<file path="config.mk">
export PLATFORM = ihp-sg13g2
export DESIGN_NAME = uart_rx_cfg
export DESIGN_NICKNAME = d
export VERILOG_FILES = /design/src/rtl/uart_rx_cfg.sv
export SDC_FILE = /design/constraint.sdc
export NUM_CORES = 1
export LEC_CHECK = 0
export BUFFER_PORTS_ARGS = -buffer_cell sg13g2_buf_2
export CAP_MARGIN = 20
export CORE_UTILIZATION = 30
export DETAILED_ROUTE_END_ITERATION = 16
export SLEW_MARGIN = 15
export SYNTH_ARGS = -nofsm -noshare
export SYNTH_HDL_FRONTEND = slang
export SYNTH_SLANG_ARGS = --single-unit
export TNS_END_PERCENT = 5
</file>
<file path="constraint.sdc">
create_clock -name clk -period 3.55 [get_ports clk]
set_input_delay 0.71 -clock clk [delete_from_list [all_inputs] [get_ports clk]]
set_output_delay 0.71 -clock clk [all_outputs]
set_load 0.01 [all_outputs]
</file>
<file path="src/rtl/uart_rx_cfg.sv">
// Configurable UART receiver: synchronised input, mid-bit sampling, parity/framing
// error flags, break detection and an armed idle-block timeout pulse.
module uart_rx_cfg #(
    parameter int CLKS_PER_BIT = 9,
    parameter int DATA_BITS    = 8,
    parameter int PARITY       = 0,
    parameter int STOP_BITS    = 1,
    parameter int BLK_TIMEOUT  = 20,
    parameter int SYNC_STAGES  = 2
) (
    input  logic                 clk,
    input  logic                 rst,
    input  logic                 rx,
    output logic                 rx_bsy,
    output logic                 data_valid,
    output logic [DATA_BITS-1:0] data_out,
    output logic                 parity_err,
    output logic                 frame_err,
    output logic                 break_det,
    output logic                 block_timeout
);
    localparam int CNT_MAX = (CLKS_PER_BIT > BLK_TIMEOUT) ? CLKS_PER_BIT : BLK_TIMEOUT;
    localparam int CW      = $clog2(CNT_MAX + 1);
    localparam int BW      = $clog2(DATA_BITS + 1);

    localparam logic [CW-1:0] CNT_MID   = CW'(CLKS_PER_BIT / 2);
    localparam logic [CW-1:0] CNT_LAST  = CW'(CLKS_PER_BIT - 1);
    localparam logic [CW-1:0] IDLE_LAST = CW'(BLK_TIMEOUT - 1);
    localparam logic [BW-1:0] DATA_LAST = BW'(DATA_BITS - 1);
    localparam logic [BW-1:0] STOP_LAST = BW'(STOP_BITS - 1);

    typedef enum logic [2:0] {IDLE, START, DATA, PAR, STOP, BRK} state_t;

    state_t                 state;
    logic [SYNC_STAGES-1:0] sync_p0;
    logic                   rx_s;
    logic                   rx_s_p1;
    logic                   fall;
    logic                   stop_low;
    logic [CW-1:0]          cnt;
    logic [CW-1:0]          idle_cnt;
    logic [BW-1:0]          bit_idx;
    logic [DATA_BITS-1:0]   shreg;
    logic                   par_bit;
    logic                   ferr;
    logic                   all_zero;
    logic                   armed;

    function automatic logic parity_bad(input logic [DATA_BITS-1:0] d, input logic p);
        logic x;
        x = (^d) ^ p;
        return (PARITY == 1) ? ~x : x;
    endfunction

    // Synchroniser stage: flops preset to idle-high so reset release never looks like a start edge
    always_ff @(posedge clk) begin
        if (rst) begin
            sync_p0 <= '1;
            rx_s_p1 <= 1'b1;
        end else begin
            sync_p0 <= {sync_p0[SYNC_STAGES-2:0], rx};
            rx_s_p1 <= rx_s;
        end
    end

    assign rx_s     = sync_p0[SYNC_STAGES-1];
    assign fall     = rx_s_p1 & ~rx_s;
    assign stop_low = ferr | ~rx_s;

    // Frame stage: sampling FSM, output pulses and block timeout
    always_ff @(posedge clk) begin
        if (rst) begin
            state         <= IDLE;
            cnt           <= '0;
            idle_cnt      <= '0;
            bit_idx       <= '0;
            shreg         <= '0;
            par_bit       <= 1'b0;
            ferr          <= 1'b0;
            all_zero      <= 1'b1;
            armed         <= 1'b0;
            rx_bsy        <= 1'b0;
            data_valid    <= 1'b0;
            data_out      <= '0;
            parity_err    <= 1'b0;
            frame_err     <= 1'b0;
            break_det     <= 1'b0;
            block_timeout <= 1'b0;
        end else begin
            data_valid    <= 1'b0;
            parity_err    <= 1'b0;
            frame_err     <= 1'b0;
            break_det     <= 1'b0;
            block_timeout <= 1'b0;
            case (state)
                IDLE: begin
                    if (fall) begin
                        state    <= START;
                        cnt      <= '0;
                        rx_bsy   <= 1'b1;
                        idle_cnt <= '0;
                    end else if (armed && rx_s) begin
                        if (idle_cnt == IDLE_LAST) begin
                            block_timeout <= 1'b1;
                            armed         <= 1'b0;
                            idle_cnt      <= '0;
                        end else begin
                            idle_cnt <= idle_cnt + CW'(1);
                        end
                    end
                end
                START: begin
                    if (cnt == CNT_MID) begin
                        if (rx_s) begin
                            state  <= IDLE;
                            rx_bsy <= 1'b0;
                        end else begin
                            state    <= DATA;
                            cnt      <= '0;
                            bit_idx  <= '0;
                            all_zero <= 1'b1;
                            ferr     <= 1'b0;
                        end
                    end else begin
                        cnt <= cnt + CW'(1);
                    end
                end
                DATA: begin
                    if (cnt == CNT_LAST) begin
                        cnt      <= '0;
                        shreg    <= {rx_s, shreg[DATA_BITS-1:1]};
                        all_zero <= all_zero & ~rx_s;
                        if (bit_idx == DATA_LAST) begin
                            bit_idx <= '0;
                            state   <= (PARITY != 0) ? PAR : STOP;
                        end else begin
                            bit_idx <= bit_idx + BW'(1);
                        end
                    end else begin
                        cnt <= cnt + CW'(1);
                    end
                end
                PAR: begin
                    if (cnt == CNT_LAST) begin
                        cnt      <= '0;
                        par_bit  <= rx_s;
                        all_zero <= all_zero & ~rx_s;
                        bit_idx  <= '0;
                        state    <= STOP;
                    end else begin
                        cnt <= cnt + CW'(1);
                    end
                end
                STOP: begin
                    if (cnt == CNT_LAST) begin
                        cnt <= '0;
                        if (bit_idx == STOP_LAST) begin
                            // Break takes precedence over a normal (possibly errored) completion
                            if (all_zero && stop_low) begin
                                break_det <= 1'b1;
                                state     <= BRK;
                            end else begin
                                data_valid <= 1'b1;
                                data_out   <= shreg;
                                parity_err <= (PARITY != 0) && parity_bad(shreg, par_bit);
                                frame_err  <= stop_low;
                                rx_bsy     <= 1'b0;
                                armed      <= 1'b1;
                                idle_cnt   <= '0;
                                state      <= IDLE;
                            end
                        end else begin
                            ferr    <= stop_low;
                            bit_idx <= bit_idx + BW'(1);
                        end
                    end else begin
                        cnt <= cnt + CW'(1);
                    end
                end
                BRK: begin
                    if (rx_s) begin
                        state  <= IDLE;
                        rx_bsy <= 1'b0;
                    end
                end
                default: begin
                    state  <= IDLE;
                    rx_bsy <= 1'b0;
                end
            endcase
        end
    end
endmodule

</file>
# --- Word-level counts from Yosys, hierarchy flattened ---
# Index checks and enable logic that the tools add are counted.
# W data, S select, Z words.
word_totals:
  output_inout_bits: 14
  reg_bits: 44
op_classes:
  reduce_logical: 24
  mux: 57
  eq_ne: 26
  bitwise_logic: 11
  addsub: 3
op_table:
  columns: ["cell", "n"]
  rows:
  - ["$mux W5", 10]
  - ["$mux W4", 7]
  - ["$ne A2 B2 Y1 const B", 14]
  - ["$mux W3", 9]
  - ["$mux W1", 22]
  - ["$pmux W3 S6", 1]
  - ["$pmux W4 S4", 1]
  - ["$pmux W5 S3", 1]
  - ["$reduce_and A7 Y1", 2]
  - ["$add A5 B1 Y5 const B", 2]
  - ["$pmux W5 S2", 1]
  - ["$reduce_and A5 Y1", 2]
  - ["$not A1 Y1", 8]
  - ["$reduce_and A4 Y1", 2]
  - ["$reduce_and A8 Y1", 1]
  - ["$reduce_or A4 Y1", 2]
  - ["$eq A3 B2 Y1 const B", 2]
  - ["$eq A3 B3 Y1 const B", 2]
  - ["$ne A3 B3 Y1 const B", 2]
  - ["$pmux W1 S2", 3]
  - ["$reduce_and A6 Y1", 1]
  - ["$reduce_bool A2 Y1", 3]
  - ["$eq A5 B3 Y1 const B", 1]
  - ["$eq A5 B4 Y1 const B", 1]
  - ["other kinds (19)", 21]

# --- Depth between registers and ports, before layout ---
# Gate-level depths: netlist (run 1).
depth:
  depth_word: 7
  mapped_depth: 8
  mapped_depth_nobuf: 5

# --- Least setup slack after synthesis (run 1) ---
# No wires, ideal clock.
synth_timing:
  kind: "input to register"
  startpoint: "input rst"
  endpoint: "register state[2]"
  arrival_ns: 1.265
  cell_stages: 6
  t_required_ns: 3.412
  slack_ns: 2.147
  path_buffers: 3
  setup_time_ns: 0.138
  cell_sequence: "buf_4 -> inv_1 -> buf_1 -> buf_1 -> nand2_1 -> a221oi_1"
synth_lines:
  columns: ["item", "line", "text"]
  rows:
  - ["from (decl)", "12", "input logic rst,"]
  - ["to (signal assigned)", "135", "state <= (PARITY != 0) ? PAR : STOP;"]
  - ["to (decl)", "34", "state_t state;"]

# --- Worst setup path in the final report (run 1) ---
layout_timing:
  startpoint: "register cnt[0]"
  endpoint: "register shreg[4]"
layout_between:
  elab_chain_cells: 2
layout_lines:
  columns: ["item", "line", "text"]
  rows:
  - ["from (decl)", "40", "logic [CW-1:0] cnt;"]
  - ["from (signal assigned)", "125", "cnt <= cnt + CW'(1);"]
  - ["from (signal assigned)", "140", "cnt <= cnt + CW'(1);"]
  - ["from (signal assigned)", "151", "cnt <= cnt + CW'(1);"]
  - ["$eq A5 B4 Y1", "129", "if (cnt == CNT_LAST) begin"]
  - ["$reduce_and A2 Y1 (no source line)", null, null]
  - ["to (signal assigned)", "131", "shreg <= {rx_s, shreg[DATA_BITS-1:1]};"]
  - ["to (decl)", "43", "logic [DATA_BITS-1:0] shreg;"]
# No other way between the ends.
# A chain may end at the register's enable or synchronous reset.

==> flow_summary_export.csv, run 1 <==
group,metric,value,unit
clock_tree,cts_buffers,9,
synthesis,synth_area,0.004436,mm²
finish,diodes,0,
grt,grt_pass1_wl,12.10,mm
synthesis,synthFlopType,"dfrbpq_1",
grt,first_global_vias,2097,
clock_tree,cts_max_level,3,
route,antenna_left,0,
route,wl_metal4,272,µm
power_and_ir_drop,power_frac_seq,0.665,
sta,drv_fanout,0,
clock_tree,ctsResizeCount,0,
route,drtIter0Drc,119,
power_and_ir_drop,pwr-share-clk,0.202,
clock_tree,clock_path_buffers,2,
grt,grt_overflow,0,
synthesis,ys_seq_area_frac,0.4859,
sta,fin_skew,5.733,ps
power_and_ir_drop,p_int,819.6,µW
floorplan,die_x,156.6,µm
synthesis,syn-mean-instance-area,16.07,µm²
power_and_ir_drop,leakagePower,0.5911,µW
power_and_ir_drop,p_comb_frac,0.132,
floorplan,core-area,0.01417,mm²
finish,final_cell_area,0.004953,mm²
grt,grt_util_all_layers,0.04289,
sta,hold_violations,0,
clock_tree,clk_latency,230,ps
job,max_cap_viol_count,0,
sta,fmax,681.7,MHz
finish,layout-drive-gt1-share,0.1060,
floorplan,io_pins,17,
setup_path,end_kind,"flip-flop",
placed_design,place.gp.congestion,0.4855,
route,wl_per_cell,20.82,µm
route,viasPerCell,5.997,
power_and_ir_drop,p_sw,210.3,µW
floorplan,rows,31,
power_and_ir_drop,powerDensity,208.0,mW/mm²
synthesis,syn_inst,276,
power_and_ir_drop,total_power,1030,µW
sta,period_needed,1467,ps
setup_path,path_max_fanout,8,
placed_design,numPortBuffers,15,
floorplan,dieArea,0.02453,mm²
sta,slew_viol_final,0,
placed_design,hpwl,5.538,mm
route,metal3WireLength,3.251,mm
setup_path,worstSetupPathType,"flip-flop to flip-flop",
synthesis,ys_ff_latch,44,
power_and_ir_drop,switching_share,0.2041,
sta,setup_viol,0,
sta,tightest_slew,380.0,ps
synthesis,yosysWarnings,1,
clock_tree,cts_setup_buffers,0,
finish,final_core_util,0.3495,
grt,antenna_found_initial,0,
placed_design,placed_cell_area,0.004801,mm²
floorplan,start_util,0.3130,
clock_tree,cts.sinks,44,
route,routedLengthmetal2,3.743,mm
route,drt_pre_antenna_iters,4,
setup_path,cp.arrival,1570,ps
route,wl,7.266,mm
sta,post-route-period-util,0.4132,
power_and_ir_drop,ir_worst_vdd,1.898,mV
route,drc,0,
route,num_vias,2093,
finish,final_nets,350,
finish,fillers,923,
sta,relSlewSlack,0.8485,
sta,rsz0062_at_grt,"false",
clock_tree,clock-root-buffer,"buf_4",
clock_tree,clk_pin_slew,50,ps
outcome,status,"finished clean",
synthesis,synth_cell_type_count,38,
setup_path,cp-start-kind,"flip-flop",
floorplan,tapCellCount,0,
clock_tree,holdBufCountCts,0,
clock_tree,cts_tree,"built",
sta,tns,0,ps
hold_path,hold_path_class,"flip-flop to flip-flop",
floorplan,die_h,156.6,µm
setup_path,critPathRequiredTime,3660,ps
finish,syn2layout_area_growth,11.66,%
grt,grt_max_degree,9,
[layout by cell type, fill, tap and decap left out, types with 3 or more instances in the layout]
cell / n
a21o_1: 5
buf_2: 15
nor3_1: 13
inv_1: 16
and2_1: 14
a22oi_1: 3
a221oi_1: 6
tiehi: 44
nand2_2: 4
buf_1: 16
a21oi_1: 27
o21ai_1: 17
nand4_1: 10
nand3_1: 11
nand2b_1: 12
dfrbpq_1: 44
or2_1: 7
nor2_1: 19
mux2_1: 9
buf_4: 9
nor2b_1: 4
nand2_1: 26
[logic make-up (layout without fill, tap and decap cells)]
family,Yosys count,count (layout),synth area share
AOI/OAI and AO/OA,59,59,0.1345
and+or+nand+nor,132,132,0.2687
muxes,10,10,0.04131
DFF,44,44,0.4859
xor gates and xnor gates,1,1,0.003272
buffers and inverters,28,58,0.06299
other,2,45,0.003272
[final cells by class]
class | instances | area (µm²) | area share
Multi-Input combinational cell | 202 | 1987 | 0.4011
Sequential cell | 44 | 2156 | 0.4352
Inverter | 14 | 79.83 | 0.01612
Clock inverter | 4 | 21.77 | 0.004396
Clock buffer | 9 | 130.6 | 0.02637
Tie cell | 45 | 326.6 | 0.06593
Timing Repair Buffer | 31 | 252.2 | 0.05092
[worst paths after layout]
path                          from                     to  slack, ps  depth (start not counted)
max            cnt[0]$_SDFFE_PP0P_  shreg[4]$_SDFFE_PP0P_       2080                          7
min          sync_p0[0]$_SDFF_PP1_  sync_p0[1]$_SDFF_PP1_        280                          1
max reg2reg    cnt[0]$_SDFFE_PP0P_  shreg[4]$_SDFFE_PP0P_       2080                          7
min reg2reg  sync_p0[0]$_SDFF_PP1_  sync_p0[1]$_SDFF_PP1_        280                          1
[worst max-delay path: stages, from the launching register on]
cell and delay, ps:
dfrbpq_1 230, or3_1 240, or2_1 190, nor3_2 140, buf_1 180, buf_1 190
nand2b_1 120, a21oi_2 60
[metrics by stage]
step	hold WS, ps	worst slack (ps)	std cells
after floorplan	266.5	2147	319
after global placement	270.8	2064	336
after detailed placement	271.0	2032	336
after CTS	285.0	2098	349
after global routing	290.5	1954	349
final	281.2	2083	349
[flip-flops by register name (all words and copies together) (netlist names)]
| signal | cells |
|---|---|
| data_valid | 1 |
| data_out | 8 |
| state | 3 |
| rx_s_p1 | 1 |
| idle_cnt | 5 |
| block_timeout | 1 |
| frame_err | 1 |
| cnt | 5 |
| shreg | 8 |
| bit_idx | 4 |
| armed | 1 |
| rx_bsy | 1 |
| all_zero | 1 |
| sync_p0 | 2 |
| ferr | 1 |
| break_det | 1 |
[cells in the mapped netlist, types with 3 or more instances]
| master | n | area [µm²] |
|---|---|---|
| a21o_1 | 5 | 63.50 |
| a21oi_1 | 27 | 244.9 |
| a221oi_1 | 6 | 87.09 |
| a22oi_1 | 3 | 32.55 |
| and2_1 | 14 | 127.0 |
| buf_1 | 4 | 29.03 |
| buf_4 | 3 | 43.55 |
| buf_8 | 4 | 94.35 |
| dfrbpq_1 | 44 | 2156 |
| inv_1 | 12 | 65.32 |
| mux2_1 | 9 | 163.3 |
| nand2_1 | 26 | 188.7 |
| nand2_2 | 4 | 43.55 |
| nand2b_1 | 12 | 108.9 |
| nand3_1 | 11 | 99.79 |
| nand4_1 | 10 | 108.9 |
| nor2_1 | 19 | 137.9 |
| nor2b_1 | 4 | 36.29 |
| nor3_1 | 13 | 117.9 |
| o21ai_1 | 17 | 154.2 |
| or2_1 | 7 | 63.50 |
[routing by layer]
metal	global-route usage	up-vias	share of wire
Metal3	0.06837	60	0.45
Metal5	0	-	0
Metal1	-	1089	-
Metal4	0.0003720	0	0.037
Metal2	0.1070	944	0.52
[power by group through the flow]
stage,clock [µW],combinational [µW],sequential (µW)
5_1_grt,240,153,685
2_1_floorplan,0,113,692
3_5_place_dp,0,133,694
4_1_cts,219,134,685
6_report,209,136,685
3_3_place_gp,0,131,694
No activity file was read; power rests on OpenSTA's default activity.
==> run 2: changes to the inputs <==
==> constraint.sdc (replaced) <==
create_clock -name clk -period 1.51 [get_ports clk]
set_input_delay 0.302 -clock clk [delete_from_list [all_inputs] [get_ports clk]]
set_output_delay 0.302 -clock clk [all_outputs]
set_load 0.01 [all_outputs]
==> flow_summary_export.csv, run 2 (synthesized netlist as in run 1, its figures left out) <==
group,metric,value,unit
outcome,status,"finished clean",
setup_path,r2r_slack,180,ps
finish,fillers,924,
grt,grt_util_all_layers,0.04293,
placed_design,place.gp.congestion,0.4658,
floorplan,start_util,0.3130,
grt,antenna_found_initial,0,
sta,setup_viol,0,
sta,post-route-period-util,0.8797,
job,max_cap_viol_count,0,
route,wl_per_cell,20.45,µm
placed_design,dp_slack,122.4,ps
route,wl,7.198,mm
finish,diodes,0,
setup_path,crit_chain,"or3_1 > nor3_2 > nand3_1 > buf_2 > mux2_1 > and2_1",
clock_tree,cts_max_level,3,
clock_tree,cts_buffers,9,
route,drt_pre_antenna_iters,4,
finish,final_cell_area,0.004977,mm²
setup_path,critPathRequiredTime,1620,ps
grt,grt_overflow,0,
sta,fmax,752.8,MHz
clock_tree,cts_tree,"built",
route,wl_metal4,297,µm
sta,slew_viol_final,0,
sta,drv_fanout,0,
route,metal3WireLength,3.265,mm
power_and_ir_drop,leakagePower,0.5887,µW
floorplan,dieArea,0.02453,mm²
sta,fin_skew,2.821,ps
finish,reg_top3,"data_out: 8 flops, shreg: 8 flops",
setup_path,worstSetupPathType,"flip-flop to flip-flop",
sta,hold_violations,0,
power_and_ir_drop,powerDensity,485.9,mW/mm²
finish,layout-drive-gt1-share,0.1080,
route,drtIter0Drc,135,
sta,tns,0,ps
route,num_vias,2061,
clock_tree,clk_pin_slew,40,ps
clock_tree,cts.sinks,44,
grt,grt_max_degree,9,
floorplan,core-area,0.01417,mm²
hold_path,hold_path_class,"input pin to flip-flop",
setup_path,slowest_stage,"dfrbpq_1",
placed_design,placed_cell_area,0.004823,mm²
hold_path,min_from,"rx",
floorplan,die_x,156.6,µm
setup_path,end_kind,"flip-flop",
setup_path,cp-start-kind,"flip-flop",
sta,relSlewSlack,0.8879,
hold_path,min_path_cells,2,
clock_tree,clock-root-buffer,"buf_4",
grt,first_global_vias,2104,
floorplan,die_h,156.6,µm
sta,setup_ws,181.7,ps
power_and_ir_drop,total_power,2418,µW
sta,tightest_slew,281.0,ps
power_and_ir_drop,ir_worst_vdd,5.386,mV
clock_tree,clock_path_buffers,2,
setup_path,r2r-start,"cnt[0]$_SDFFE_PP0P_",
setup_path,reg2reg_depth,6,
setup_path,r2r-end,"data_out[6]$_SDFFE_PP0P_",
route,drc,0,
clock_tree,clk_latency,230,ps
setup_path,critPathMaxStageDelay,230,ps
setup_path,crit_end,"data_out[6]$_SDFFE_PP0P_",
setup_path,path_max_fanout,8,
finish,final_core_util,0.3511,
route,viasPerCell,5.855,
finish,mostFrequentLayoutCells,"dfrbpq_1 (44), tiehi (44), a21oi_1 (27)",
placed_design,hpwl,5.591,mm
grt,grt_pass1_wl,12.10,mm
finish,syn2layout_area_growth,12.19,%
setup_path,worstSetupStartpoint,"cnt[0]$_SDFFE_PP0P_",
sta,period_needed,1328,ps
finish,final_nets,353,
placed_design,numPortBuffers,15,
floorplan,io_pins,17,
floorplan,rows,31,
setup_path,cp.arrival,1440,ps
route,antenna_left,0,
floorplan,tapCellCount,0,
route,routedLengthmetal2,3.635,mm
sta,rsz0062_at_grt,"false",
clock_tree,cts_setup_buffers,0,
==> run 2: cell count changes in the layout (fill, tap and decap cells not counted), sizes merged <==
cell	previous run	this run
buf	40	43
==> run 2: final cells by class <==
cell class,count,area [µm²],area share
sequential,44,2156,0.4331
multi-input combinational,202,1987,0.3992
tie,45,326.6,0.06562
timing repair buffer,34,275.8,0.05541
clock buffer,9,130.6,0.02625
inverter,14,79.83,0.01604
clock inverter,4,21.77,0.004375
==> run 2: worst min-delay path by stage <==
stage / end / slack [ps]
after floorplan: sync_p0[1]$_SDFF_PP1_ / 270
after global placement: sync_p0[1]$_SDFF_PP1_ / 270
after detailed placement: sync_p0[1]$_SDFF_PP1_ / 270
after CTS: sync_p0[0]$_SDFF_PP1_ / 230
after global routing: sync_p0[0]$_SDFF_PP1_ / 210
final: sync_p0[0]$_SDFF_PP1_ / 240
==> run 2: what timing repair did <==
item,in CTS,in global routing
setup endpoints to repair,0,2
hold buffers,0,0
resized for setup,0,1
==> run 2: through the flow <==
step                hold slack (ps)  instances
finish                        238.6        352
global route                  214.1        352
CTS                           227.8        352
detailed placement            268.6        339
global placement              268.2        339
floorplan                     266.5        319
==> run 2: report_power, final <==
group	switching, µW	internal, µW
Combinational	206	107
Sequential	25.2	1600
Clock	256	227
==> run 2: worst max-delay path: cells and delay by family, from the launching register on <==
kind | cells | cell delay [ps]
flip-flops | 1 | 230
multiplexers | 1 | 150
buffers and inverters | 1 | 180
AND/OR/NAND/NOR | 4 | 650
==> run 2: layer usage <==
layer | track usage | share of wire | vias to the layer above
Metal5 | 0 | 0 | -
Metal4 | 0.0003720 | 0.041 | 0
Metal3 | 0.06967 | 0.45 | 65
Metal2 | 0.1055 | 0.51 | 897
Metal1 | - | - | 1099
